===== src/rtl/uart_aes_pkg.sv =====
// Shared types and constants for the AES encrypt-then-transmit path.
// Holds the sequencer state encoding and block/byte widths.
package uart_aes_pkg;

    localparam int BLOCK_BITS = 128;
    localparam int BYTE_BITS  = 8;

    typedef enum logic [2:0] {
        IDLE    = 3'd0,
        AES_RUN = 3'd1,
        LOAD    = 3'd2,
        SEND    = 3'd3,
        WAIT_HI = 3'd4,
        WAIT_LO = 3'd5,
        GAP     = 3'd6,
        DONE    = 3'd7
    } seq_state_e;

    // Most significant byte of a block: the next byte to go on the line.
    function automatic logic [BYTE_BITS-1:0] top_byte(
        input logic [BLOCK_BITS-1:0] blk
    );
        return blk[BLOCK_BITS-1 -: BYTE_BITS];
    endfunction

endpackage


===== src/rtl/edge_detect_rise.sv =====
// Rising-edge detector: one delay flop plus an AND gate.
// Delay flop clears on reset, so a level already high afterwards counts once.
module edge_detect_rise (
    input  logic clk,
    input  logic reset,
    input  logic sig,
    output logic rise
);

    logic sig_q;

    // Delay the level by one cycle for edge comparison.
    always_ff @(posedge clk) begin
        if (reset) begin
            sig_q <= 1'b0;
        end else begin
            sig_q <= sig;
        end
    end

    assign rise = sig & ~sig_q;

endmodule


===== src/rtl/aes_uart_tx_sequencer.sv =====
// Sequences one AES-128 encryption per start edge, then streams the
// ciphertext MSB byte first to a UART TX core using start/busy handshake.
module aes_uart_tx_sequencer
    import uart_aes_pkg::*;
#(
    parameter int NUM_BYTES  = 16,
    parameter int GAP_CYCLES = 0
) (
    input  logic                  clk,
    input  logic                  reset,
    input  logic                  start,
    output logic                  aes_start,
    input  logic                  aes_done,
    input  logic [BLOCK_BITS-1:0] aes_data_out,
    output logic [BYTE_BITS-1:0]  tx_data,
    output logic                  tx_start,
    input  logic                  tx_busy,
    output logic                  busy,
    output logic                  done,
    output logic [3:0]            byte_idx
);

    localparam logic [3:0]  LAST_IDX = 4'(NUM_BYTES - 1);
    localparam logic [15:0] GAP_LAST = 16'(GAP_CYCLES - 1);
    localparam bit          USE_GAP  = (GAP_CYCLES > 0);

    seq_state_e            state_q, state_d;
    logic [BLOCK_BITS-1:0] shift_q, shift_d;
    logic [3:0]            idx_q, idx_d;
    logic [15:0]           gap_q, gap_d;
    logic                  aes_start_q, aes_start_d;
    logic                  start_rise;

    edge_detect_rise u_start_edge (
        .clk   (clk),
        .reset (reset),
        .sig   (start),
        .rise  (start_rise)
    );

    // State, ciphertext shift register, byte index and gap counter.
    always_ff @(posedge clk) begin
        if (reset) begin
            state_q     <= IDLE;
            shift_q     <= '0;
            idx_q       <= '0;
            gap_q       <= '0;
            aes_start_q <= 1'b0;
        end else begin
            state_q     <= state_d;
            shift_q     <= shift_d;
            idx_q       <= idx_d;
            gap_q       <= gap_d;
            aes_start_q <= aes_start_d;
        end
    end

    // Next-state logic: encrypt, then load/send/wait per byte until done.
    always_comb begin
        state_d     = state_q;
        shift_d     = shift_q;
        idx_d       = idx_q;
        gap_d       = gap_q;
        aes_start_d = 1'b0;
        unique case (state_q)
            IDLE: begin
                if (start_rise) begin
                    state_d     = AES_RUN;
                    aes_start_d = 1'b1;
                end
            end
            AES_RUN: begin
                if (aes_done) begin
                    shift_d = aes_data_out;
                    idx_d   = '0;
                    state_d = LOAD;
                end
            end
            LOAD: begin
                if (!tx_busy) begin
                    state_d = SEND;
                end
            end
            SEND: begin
                state_d = WAIT_HI;
            end
            WAIT_HI: begin
                if (tx_busy) begin
                    state_d = WAIT_LO;
                end
            end
            WAIT_LO: begin
                if (!tx_busy) begin
                    if (idx_q == LAST_IDX) begin
                        state_d = DONE;
                    end else begin
                        shift_d = shift_q << BYTE_BITS;
                        idx_d   = idx_q + 4'd1;
                        gap_d   = '0;
                        state_d = USE_GAP ? GAP : LOAD;
                    end
                end
            end
            GAP: begin
                if (gap_q == GAP_LAST) begin
                    gap_d   = '0;
                    state_d = LOAD;
                end else begin
                    gap_d = gap_q + 16'd1;
                end
            end
            DONE: begin
                idx_d   = '0;
                state_d = IDLE;
            end
            default: begin
                state_d = IDLE;
            end
        endcase
    end

    assign aes_start = aes_start_q;
    assign tx_data   = top_byte(shift_q);
    assign tx_start  = (state_q == SEND);
    assign done      = (state_q == DONE);
    assign busy      = (state_q != IDLE);
    assign byte_idx  = idx_q;

endmodule

===== config.mk =====
export PLATFORM = asap7
export DESIGN_NAME = aes_uart_tx_sequencer
export DESIGN_NICKNAME = d
export VERILOG_FILES = /design/src/rtl/uart_aes_pkg.sv /design/src/rtl/edge_detect_rise.sv /design/src/rtl/aes_uart_tx_sequencer.sv
export SDC_FILE = /design/constraint.sdc
export NUM_CORES = 1
export LEC_CHECK = 0
export ABC_AREA = 1
export BUFFER_PORTS_ARGS = -buffer_cell BUFx4_ASAP7_75t_R
export CORE_MARGIN = 1.5
export CORE_UTILIZATION = 55
export CORNER = TC
export DETAILED_ROUTE_END_ITERATION = 10
export PLACE_DENSITY = 0.79
export RECOVER_POWER = 100
export SKIP_LAST_GASP = 1
export SYNTH_ARGS = -nofsm -noshare
export SYNTH_HDL_FRONTEND = slang
export SYNTH_SLANG_ARGS = --single-unit

===== constraint.sdc =====
# times in ps, capacitances in fF
create_clock -name clk -period 347 [get_ports clk]
set_input_delay 52.05 -clock clk [delete_from_list [all_inputs] [get_ports clk]]
set_output_delay 52.05 -clock clk [all_outputs]
set_load 1 [all_outputs]

==> impl_metrics.env, run 1 <==
export IMPL_status="finished clean"
export IMPL_core_um2=224
export IMPL_seq_area_frac_synth=0.355
export IMPL_placementRows=55
export IMPL_dr_pass1_iters=2
export IMPL_rsz0062_at_grt="false"
export IMPL_cts_sinks=153
export IMPL_start_util=0.562
export IMPL_path_cells="NOR2x1 > NAND2x2 > OAI21x1 > NOR2x1 > BUFx10 > AOI21x1 > OA21x2"
export IMPL_clock_skew_ps=6.68
export IMPL_grt_start_max_net_pins=72
export IMPL_final_antenna_net_count=0
export IMPL_cp_max_fo=71
export IMPL_num_vias=8538
export IMPL_slew_violations=0
export IMPL_cts_max_level=4
export IMPL_cp_common_cell="NOR2x1"
export IMPL_ys_warn_count=1
export IMPL_cp_slowest_stage_delay_ps=79
export IMPL_async_flop_share=0
export IMPL_die_w_um=18.1
export IMPL_worstMarginPinSlew_ps=264
export IMPL_gr_total_overflow=0
export IMPL_cp_endpoint="shift_q[29]"
export IMPL_drc=0
export IMPL_synth_fp_nets=1184
export IMPL_die_y_um=18.1
export IMPL_yosys_register_bits=153
export IMPL_end_kind="flip-flop"
export IMPL_diodes=0
export IMPL_grt_pass1_wl_um=3820
export IMPL_synth_top_area_share=0.355
export IMPL_post_synth_cell_area_avg_um2=0.120
export IMPL_final_nets=1297
export IMPL_io_buffers=148
export IMPL_placed_cell_area_um2=141
export IMPL_routed_wl_um=2370
export IMPL_gp_congestion=0.540
export IMPL_setup_tns_ps=0
export IMPL_critical_path_class="reg -> reg"
export IMPL_r2r_cells=7
export IMPL_ys_top_cells_by_count="253 x OA21x2, 155 x NAND2x1, 153 x DFFHQNx1, 152 x INVx1, 150 x AOI21x1"
export IMPL_place_hpwl_um=1730
export IMPL_synthToLayoutAreaGrowth_pct=16.8
export IMPL_crit_start="state_q[0]"
export IMPL_setup_viol=0
export IMPL_rrSetupSlack_ps=14
export IMPL_drt_initial_drc_count=150
export IMPL_fmax_mhz=3000
export IMPL_die_area_um2=328
export IMPL_cts_tree="built"
export IMPL_io_pins=149
export IMPL_path_buf_inv=1
export IMPL_timing_rr_start="state_q[0]"
export IMPL_vias_per_cell=6.63
export IMPL_r2r_end="shift_q[29]"
export IMPL_min_period_over_period=0.960
export IMPL_max_vdd_ir_drop_uv=6240
export IMPL_layout_drive_gt1_share=0.410
export IMPL_clk_latency_ps=88
export IMPL_p_leak_nw=130
export IMPL_hold_viol=0
export IMPL_cts_setup_buffers=0
export IMPL_worst_ep_required_time_ps=418
export IMPL_yosys_top_cells_area="DFFHQNx1 35%, OA21x2 21%, AOI21x1 14%"
export IMPL_cts_root_buf="BUFx4"
export IMPL_timing_max_cap_violations=0
export IMPL_grtUsageTotal=0.0886
export IMPL_slowest_stage="DFFHQNx2"
export IMPL_cp_arrival_ps=404
export IMPL_min_period_ps=333
export IMPL_p_per_area_mw_per_mm2=16200
export IMPL_clk_pin_slew_ps=22
export IMPL_syn_area_um2=126
export IMPL_cts_buffer_depth=2
export IMPL_path_delay_family="flip-flops"
export IMPL_grt_pass1_vias=8271
export IMPL_path_depth=7
export IMPL_maxSlewHeadroom=0.174
export IMPL_yosysMostFrequentCell="OA21x2"
export IMPL_stdcell_area_um2=147
export IMPL_ys_flop_type="DFFHQNx1"
export IMPL_synthCells=1051
export IMPL_synth_top_cell_by_area="DFFHQNx1"
export IMPL_wl_per_cell_um=1.84
export IMPL_start_kind="flip-flop"
export IMPL_ys_types=28
export IMPL_hold_class="in -> reg"
export IMPL_cts_made_buffers=17
## power by group
part	switching (W)	internal (W)	leakage [nW]	total (W)
combinational	0.000473	0.000423	86.8	0.000896
sequential	0.000101	0.000849	34.2	0.000951
clock	0.000244	0.000296	8.62	0.000541
total	0.000818	0.00157	130	0.00239
## tightest hold or removal path: cells and delay by family
family                 cells  cell delay [ps]
AND/OR/NAND/NOR            1               13
buffers and inverters      1               22
AO/OA/AOI/OAI              2               27
## metal layers
| metal | part of all wire | global-route usage | wire [µm] |
|---|---|---|---|
| M7 | 0 | 0 | 0 |
| M4 | 0.081 | 0.0289 | 191 |
| M3 | 0.48 | 0.173 | 1130 |
| M5 | 0.053 | 0.0338 | 125 |
| M6 | 0 | 0 | 0 |
| M2 | 0.39 | 0.198 | 921 |
## worst min-delay path by stage
stage | from | end | slack, ps | depth (start not counted)
4_1_cts | start | u_start_edge.sig_q | 8 | 3
2_1_floorplan | gap_q[1] | gap_q[1] | 52 | 1
5_1_grt | aes_data_out[5] | shift_q[5] | 6 | 4
3_5_place_dp | gap_q[1] | gap_q[1] | 54 | 1
6_report | aes_data_out[5] | shift_q[5] | 10 | 4
3_3_place_gp | gap_q[1] | gap_q[1] | 53 | 1
## what timing repair did
action                                  4_1_cts  5_1_grt
hold endpoints to repair                      1        0
endpoints found under the setup margin        0        1
hold buffers                                  1        0
resized for setup                             0        1
## registers in the layout (all words and copies together) (netlist names)
name                count
byte_idx                4
aes_start               1
shift_q               128
state_q                 3
u_start_edge.sig_q      1
gap_q                  16
## layout by cell type (no fill, tap or decap), types with 9 or more instances in the layout
| cell type | netlist | final |
|---|---|---|
| NOR2x1 | 40 | 41 |
| DFFHQNx1 | 153 | 152 |
| BUFx3 | 26 | 10 |
| BUFx6f | 3 | 9 |
| AO21x1 | 14 | 14 |
| BUFx4 | 0 | 148 |
| OA21x2 | 253 | 253 |
| BUFx10 | 0 | 20 |
| INVx1 | 152 | 153 |
| NAND2x1 | 155 | 156 |
| OAI21x1 | 12 | 12 |
| AOI21x1 | 150 | 150 |
## per-stage QoR
step	hold WS, ps	utilization	std cells	total power [W]	worst slack, ps
finish	9.80	0.657	1287	0.00239	13.9
global placement	53.2	0.629	1254	0.00187	32.4
floorplan	52.3	-	1051	0.00176	67.3
detailed placement	54.1	0.629	1254	0.00188	25.8
global route	6.04	0.657	1287	0.00246	6.28
CTS	8.41	0.660	1287	0.00241	5.13
## final cells by class
cell class / instances / area, µm²
Sequential cell: 153 / 44.6
Clock inverter: 12 / 2.27
Multi-Input combinational cell: 660 / 67.1
Tap cell: 110 / 3.21
Timing Repair Buffer: 178 / 18.5
Inverter: 154 / 6.78
Clock buffer: 20 / 4.45
Fill cell: 1236 / 76.8
## logic make-up (layout without fill, tap and decap cells)
| kind of cell | count (synthesis) | count (layout) | share of synthesized area |
|---|---|---|---|
| flops | 153 | 153 | 0.355 |
| compound gates | 430 | 430 | 0.367 |
| xor+xnor | 3 | 3 | 0.00382 |
| buf+inv | 238 | 364 | 0.111 |
| simple gates | 227 | 227 | 0.164 |
Power figures use the tool's default switching activity.
==> inputs of run 2 (changes only) <==
Settings changed: SETUP_SLACK_MARGIN from default to 20.0, SKIP_LAST_GASP 1 to default.
==> impl_metrics.env, run 2 (synthesized netlist as in run 1, its figures left out) <==
export IMPL_num_vias=8606
export IMPL_cts_tree="built"
export IMPL_maxSlewHeadroom=0.171
export IMPL_setup_viol=0
export IMPL_timing_max_cap_violations=0
export IMPL_grt_pass1_wl_um=3830
export IMPL_synthToLayoutAreaGrowth_pct=17.2
export IMPL_p_per_area_mw_per_mm2=16300
export IMPL_diodes=0
export IMPL_register_area_um2=44.6
export IMPL_rrSetupSlack_ps=18
export IMPL_stdcell_area_um2=147
export IMPL_largest_reg_flops=128
export IMPL_cts_buffer_depth=2
export IMPL_worstMarginPinSlew_ps=265
export IMPL_hold_class="in -> reg"
export IMPL_p_leak_nw=131
export IMPL_die_w_um=18.1
export IMPL_slowest_stage="DFFHQNx1"
export IMPL_vias_per_cell=6.68
export IMPL_clock_skew_ps=6.74
export IMPL_slew_violations=0
export IMPL_cts_made_buffers=17
export IMPL_drt_m2_wl_um=921
export IMPL_final_nets=1299
export IMPL_grtUsageTotal=0.0888
export IMPL_placementRows=55
export IMPL_r2r_end="shift_q[27]"
export IMPL_final_antenna_net_count=0
export IMPL_path_buf_inv=2
export IMPL_critical_path_class="reg -> reg"
export IMPL_wl_m4_um=195
export IMPL_placed_cell_area_um2=141
export IMPL_worst_ep_required_time_ps=418
export IMPL_hold_viol=0
export IMPL_drc=0
export IMPL_place_hpwl_um=1730
export IMPL_cp_arrival_ps=400
export IMPL_hp_start="aes_data_out[5]"
export IMPL_clk_pin_slew_ps=21
export IMPL_wl_m3_um=1130
export IMPL_multiInputGateArea_um2=67.2
export IMPL_layout_drive_gt1_share=0.411
export IMPL_rsz0062_at_grt="false"
export IMPL_timing_rr_start="state_q[1]"
export IMPL_gr_total_overflow=0
export IMPL_cts_max_level=4
export IMPL_fmax_mhz=3040
export IMPL_io_pins=149
export IMPL_core_um2=224
export IMPL_io_buffers=148
export IMPL_setup_tns_ps=0
export IMPL_start_util=0.562
export IMPL_path_delay_family="buffers and inverters"
export IMPL_grt_start_max_net_pins=72
export IMPL_wl_per_cell_um=1.84
export IMPL_gp_congestion=0.540
export IMPL_clk_latency_ps=88
export IMPL_min_period_ps=329
export IMPL_mostFrequentLayoutCells="253 x OA21x2, 156 x NAND2x1, 153 x INVx1"
export IMPL_min_path_cells=4
export IMPL_dr_pass1_iters=3
export IMPL_routed_wl_um=2370
export IMPL_p_total_w=0.00240
export IMPL_die_area_um2=328
export IMPL_grt_pass1_vias=8284
export IMPL_min_period_over_period=0.949
export IMPL_cts_sinks=153
export IMPL_path_cells="BUFx2 > NAND2x1 > NOR2x1 > BUFx10 > AOI21x1 > OA21x2"
export IMPL_top_register="shift_q"
export IMPL_n_fill_cell=1236
export IMPL_end_kind="flip-flop"
export IMPL_cts_root_buf="BUFx4"
export IMPL_final_common_cell="OA21x2"
export IMPL_r2r_cells=6
export IMPL_hold_end="shift_q[5]"
export IMPL_cp_max_fo=71
export IMPL_drt_initial_drc_count=159
export IMPL_start_kind="flip-flop"
export IMPL_status="finished clean"
export IMPL_cp_slowest_stage_delay_ps=73
export IMPL_die_y_um=18.1
export IMPL_max_vdd_ir_drop_uv=6750
## run 2: cell types whose count changed in the layout (fill, tap and decap cells not counted)
| cell | change |
|---|---|
| NOR2x2 | +1 |
| BUFx10 | +1 |
| BUFx6f | +3 |
| BUFx3 | -4 |
| BUFx5 | -1 |
| NOR2x1 | -1 |
| BUFx2 | +3 |
## run 2: power by group
group	switching, W	internal [W]
clock	0.000244	0.000296
combinational	0.000480	0.000432
sequential	0.0000983	0.000849
total	0.000822	0.00158
## run 2: metal layers
layer | GRT usage | vias to the layer above | part of all wire
M3 | 0.174 | 357 | 0.48
M4 | 0.0289 | 103 | 0.082
M7 | 0 | - | 0
M2 | 0.198 | 4541 | 0.39
M1 | - | 3605 | -
M6 | 0 | 0 | 0
M5 | 0.0338 | 0 | 0.053
## run 2: repair_timing
action                                  4_1_cts  5_1_grt
endpoints found under the setup margin        1        6
cloned                                        0        0
gates resized for setup                       1        1
setup buffers                                 2        0
hold endpoints to repair                      1        0
hold buffers                                  1        0
## run 2: tightest hold or removal path: stages
cell	delay (ps)
BUFx4	22
NAND2x1	13
AOI21x1	10
OA21x2	17
## run 2: how the worst max path moves through the flow
stage / startpoint / to / slack [ps] / depth (start not counted)
final: state_q[1] / shift_q[27] / 18 / 6
after global routing: state_q[1] / shift_q[110] / 13 / 7
after CTS: state_q[2] / tx_start / 41 / 3
after detailed placement: state_q[0] / shift_q[64] / 26 / 8
after global placement: state_q[0] / shift_q[64] / 32 / 8
after floorplan: state_q[2] / shift_q[75] / 67 / 9
## run 2: area by class of cell
cell class | instances | area share
clock inverter | 12 | 0.0154
tap | 110 | 0.0218
clock buffer | 20 | 0.0302
multi-input combinational | 660 | 0.456
timing repair buffer | 180 | 0.128
sequential | 153 | 0.303
inverter | 154 | 0.0460
## run 2: per-stage QoR
stage / hold slack (ps) / utilization / setup slack (ps) / std cells
finish: 9.94 / 0.659 / 17.7 / 1289
global placement: 53.2 / 0.629 / 32.4 / 1254
floorplan: 52.3 / - / 67.3 / 1051
detailed placement: 54.1 / 0.629 / 25.8 / 1254
global route: 6.04 / 0.659 / 13.4 / 1289
CTS: 8.41 / 0.661 / 40.8 / 1289
==> inputs of run 3 (changes only) <==
Settings changed: SYNTH_HIERARCHICAL from default to 1, SYNTH_MINIMUM_KEEP_SIZE from default to 0.
==> impl_metrics.env, run 3 <==
export IMPL_globalRoute_busiestLayer="M2"
export IMPL_io_buffers=148
export IMPL_ys_flop_type="DFFHQNx1"
export IMPL_setup_viol=0
export IMPL_maxSlewHeadroom=0.501
export IMPL_wl_per_cell_um=2.02
export IMPL_yosys_register_bits=153
export IMPL_yosysMostFrequentCell="DFFHQNx1"
export IMPL_worst_ep_required_time_ps=412
export IMPL_synthToLayoutAreaGrowth_pct=16.8
export IMPL_slowest_stage="DFFHQNx1"
export IMPL_placementRows=54
export IMPL_largest_reg_flops=128
export IMPL_routed_wl_um=2390
export IMPL_grt_pass1_wl_um=3850
export IMPL_drt_initial_drc_count=252
export IMPL_p_total_w=0.00216
export IMPL_grt_start_max_net_pins=85
export IMPL_fmax_mhz=3090
export IMPL_m2_usage=0.225
export IMPL_path_cells="INVx4 > NOR3x1 > NAND3x2 > NAND2x2 > BUFx3 > AO21x1 > AOI21x1"
export IMPL_cts_sinks=153
export IMPL_rsz0062_at_grt="false"
export IMPL_final_common_cell="DFFHQNx1"
export IMPL_io_pins=149
export IMPL_n_fill_cell=1138
export IMPL_path_delay_family="buffers and inverters"
export IMPL_async_flop_share=0
export IMPL_die_area_um2=318
export IMPL_post_synth_cell_area_avg_um2=0.128
export IMPL_seq_area_frac_synth=0.368
export IMPL_cts_tree="built"
export IMPL_clk_pin_slew_ps=17
export IMPL_drc=0
export IMPL_placed_cell_area_um2=135
export IMPL_synth_top_cell_by_area="DFFHQNx1"
export IMPL_gp_congestion=0.554
export IMPL_wl_m3_um=1090
export IMPL_vias_per_cell=7.09
export IMPL_mostFrequentLayoutCells="152 x DFFHQNx1, 148 x BUFx4, 145 x NAND2x1"
export IMPL_grt_pass1_vias=7852
export IMPL_yosys_top_cells_area="DFFHQNx1 37%, AOI21x1 14%, OA21x2 11%"
export IMPL_dp_cells=1139
export IMPL_path_buf_inv=2
export IMPL_drt_m2_wl_um=998
export IMPL_cts_root_buf="BUFx4"
export IMPL_final_antenna_net_count=0
export IMPL_ys_warn_count=33
export IMPL_end_kind="flip-flop"
export IMPL_ys_types=30
export IMPL_grtUsageTotal=0.0910
export IMPL_dr_pass1_iters=3
export IMPL_diodes=0
export IMPL_die_y_um=17.8
export IMPL_hold_class="in -> reg"
export IMPL_slew_violations=0
export IMPL_status="finished clean"
export IMPL_p_per_area_mw_per_mm2=15200
export IMPL_gr_total_overflow=0
export IMPL_cts_buffer_depth=2
export IMPL_cp_arrival_ps=389
export IMPL_worstMarginPinSlew_ps=160
export IMPL_synthCells=949
export IMPL_stdcell_count=1182
export IMPL_holdWs_ps=8.51
export IMPL_cp_slowest_stage_delay_ps=72
export IMPL_cts_made_buffers=17
export IMPL_clock_skew_ps=7.05
export IMPL_timing_max_cap_violations=0
export IMPL_die_w_um=17.8
export IMPL_hold_viol=0
export IMPL_setup_tns_ps=0
export IMPL_core_um2=216
export IMPL_start_util=0.562
export IMPL_synth_fp_nets=1082
export IMPL_min_period_over_period=0.933
export IMPL_place_hpwl_um=1690
export IMPL_p_leak_nw=124
export IMPL_layout_drive_gt1_share=0.334
export IMPL_wl_m4_um=182
export IMPL_num_vias=8377
export IMPL_synth_top_area_share=0.368
export IMPL_start_kind="flip-flop"
export IMPL_stdcell_area_um2=142
export IMPL_top_register="shift_q"
export IMPL_syn_area_um2=121
export IMPL_m4_usage=0.0267
export IMPL_grtUsagem3=0.163
export IMPL_cts_max_level=4
export IMPL_cp_max_fo=49
export IMPL_final_nets=1194
export IMPL_ys_top_cells_by_count="153 x DFFHQNx1, 145 x NAND2x1, 141 x AOI21x1, 129 x AO21x1, 125 x OA21x2"
export IMPL_critical_path_class="reg -> reg"
export IMPL_clk_latency_ps=85
export IMPL_min_period_ps=324
export IMPL_max_vdd_ir_drop_uv=4700
==> run 3: cell types whose count changed after synthesis, sizes merged, moves of 9 or more <==
cell   previous run  this run
INV             154        49
OAI21            12        21
AO21             14       129
AOI21           150       141
AND3              4        13
OA21            253       125
==> run 3: what timing repair did <==
item,4_1_cts,5_1_grt
pin swaps,0,0
endpoints found under the hold margin,9,0
hold buffers,9,0
resized for setup,1,0
setup buffers,0,2
endpoints found under the setup margin,1,1
==> run 3: kinds of logic after synthesis <==
kind of cell / count (synthesis) / synth area share
xor+xnor: 3 / 0.00397
flops: 153 / 0.368
buf+inv: 134 / 0.0781
simple gates: 234 / 0.185
compound gates: 425 / 0.365
==> run 3: cell type report <==
cell class,count,area (µm²),share of cell area
clock buffers,26,5.51,0.0389
clock inverters,6,0.481,0.00340
inverters,49,2.35,0.0166
repair buffers,178,18.4,0.130
well taps,108,3.15,0.0222
flip-flops and latches,153,44.6,0.315
multi-input cells,662,67.0,0.473
==> run 3: stage by stage <==
stage	worst slack [ps]	utilization
5_1_grt	12.6	0.656
3_5_place_dp	32.1	0.626
4_1_cts	21.9	0.657
6_report	23.2	0.656
3_3_place_gp	35.0	0.626
2_1_floorplan	59.9	-
==> run 3: final timing paths <==
kind	from	to	slack, ps	cells past startpoint
setup / recovery	state_q[1]	byte_idx[2]	23	7
hold / removal	start	u_start_edge/sig_q	9	4
setup reg to reg	state_q[1]	byte_idx[2]	23	7
hold reg to reg	shift_q[96]	shift_q[104]	64	2
==> run 3: power breakdown <==
| group | switching [W] | internal (W) | leakage [nW] |
|---|---|---|---|
| combinational | 0.000425 | 0.000323 | 81.6 |
| sequential | 0.0000793 | 0.000781 | 34.0 |
| clock | 0.000209 | 0.000337 | 8.81 |
==> run 3: routing by layer <==
layer / share of wire / up-vias
M3: 0.45 / 376
M5: 0.052 / 2
M6: 0 / 0
M4: 0.076 / 100
M2: 0.42 / 4488
M1: - / 3411
M7: 0 / -
==> run 3: worst min-delay path, cell delays in order <==
cell and delay [ps]:
BUFx2 15, BUFx4 25, INVx2 8, NOR2x2 7
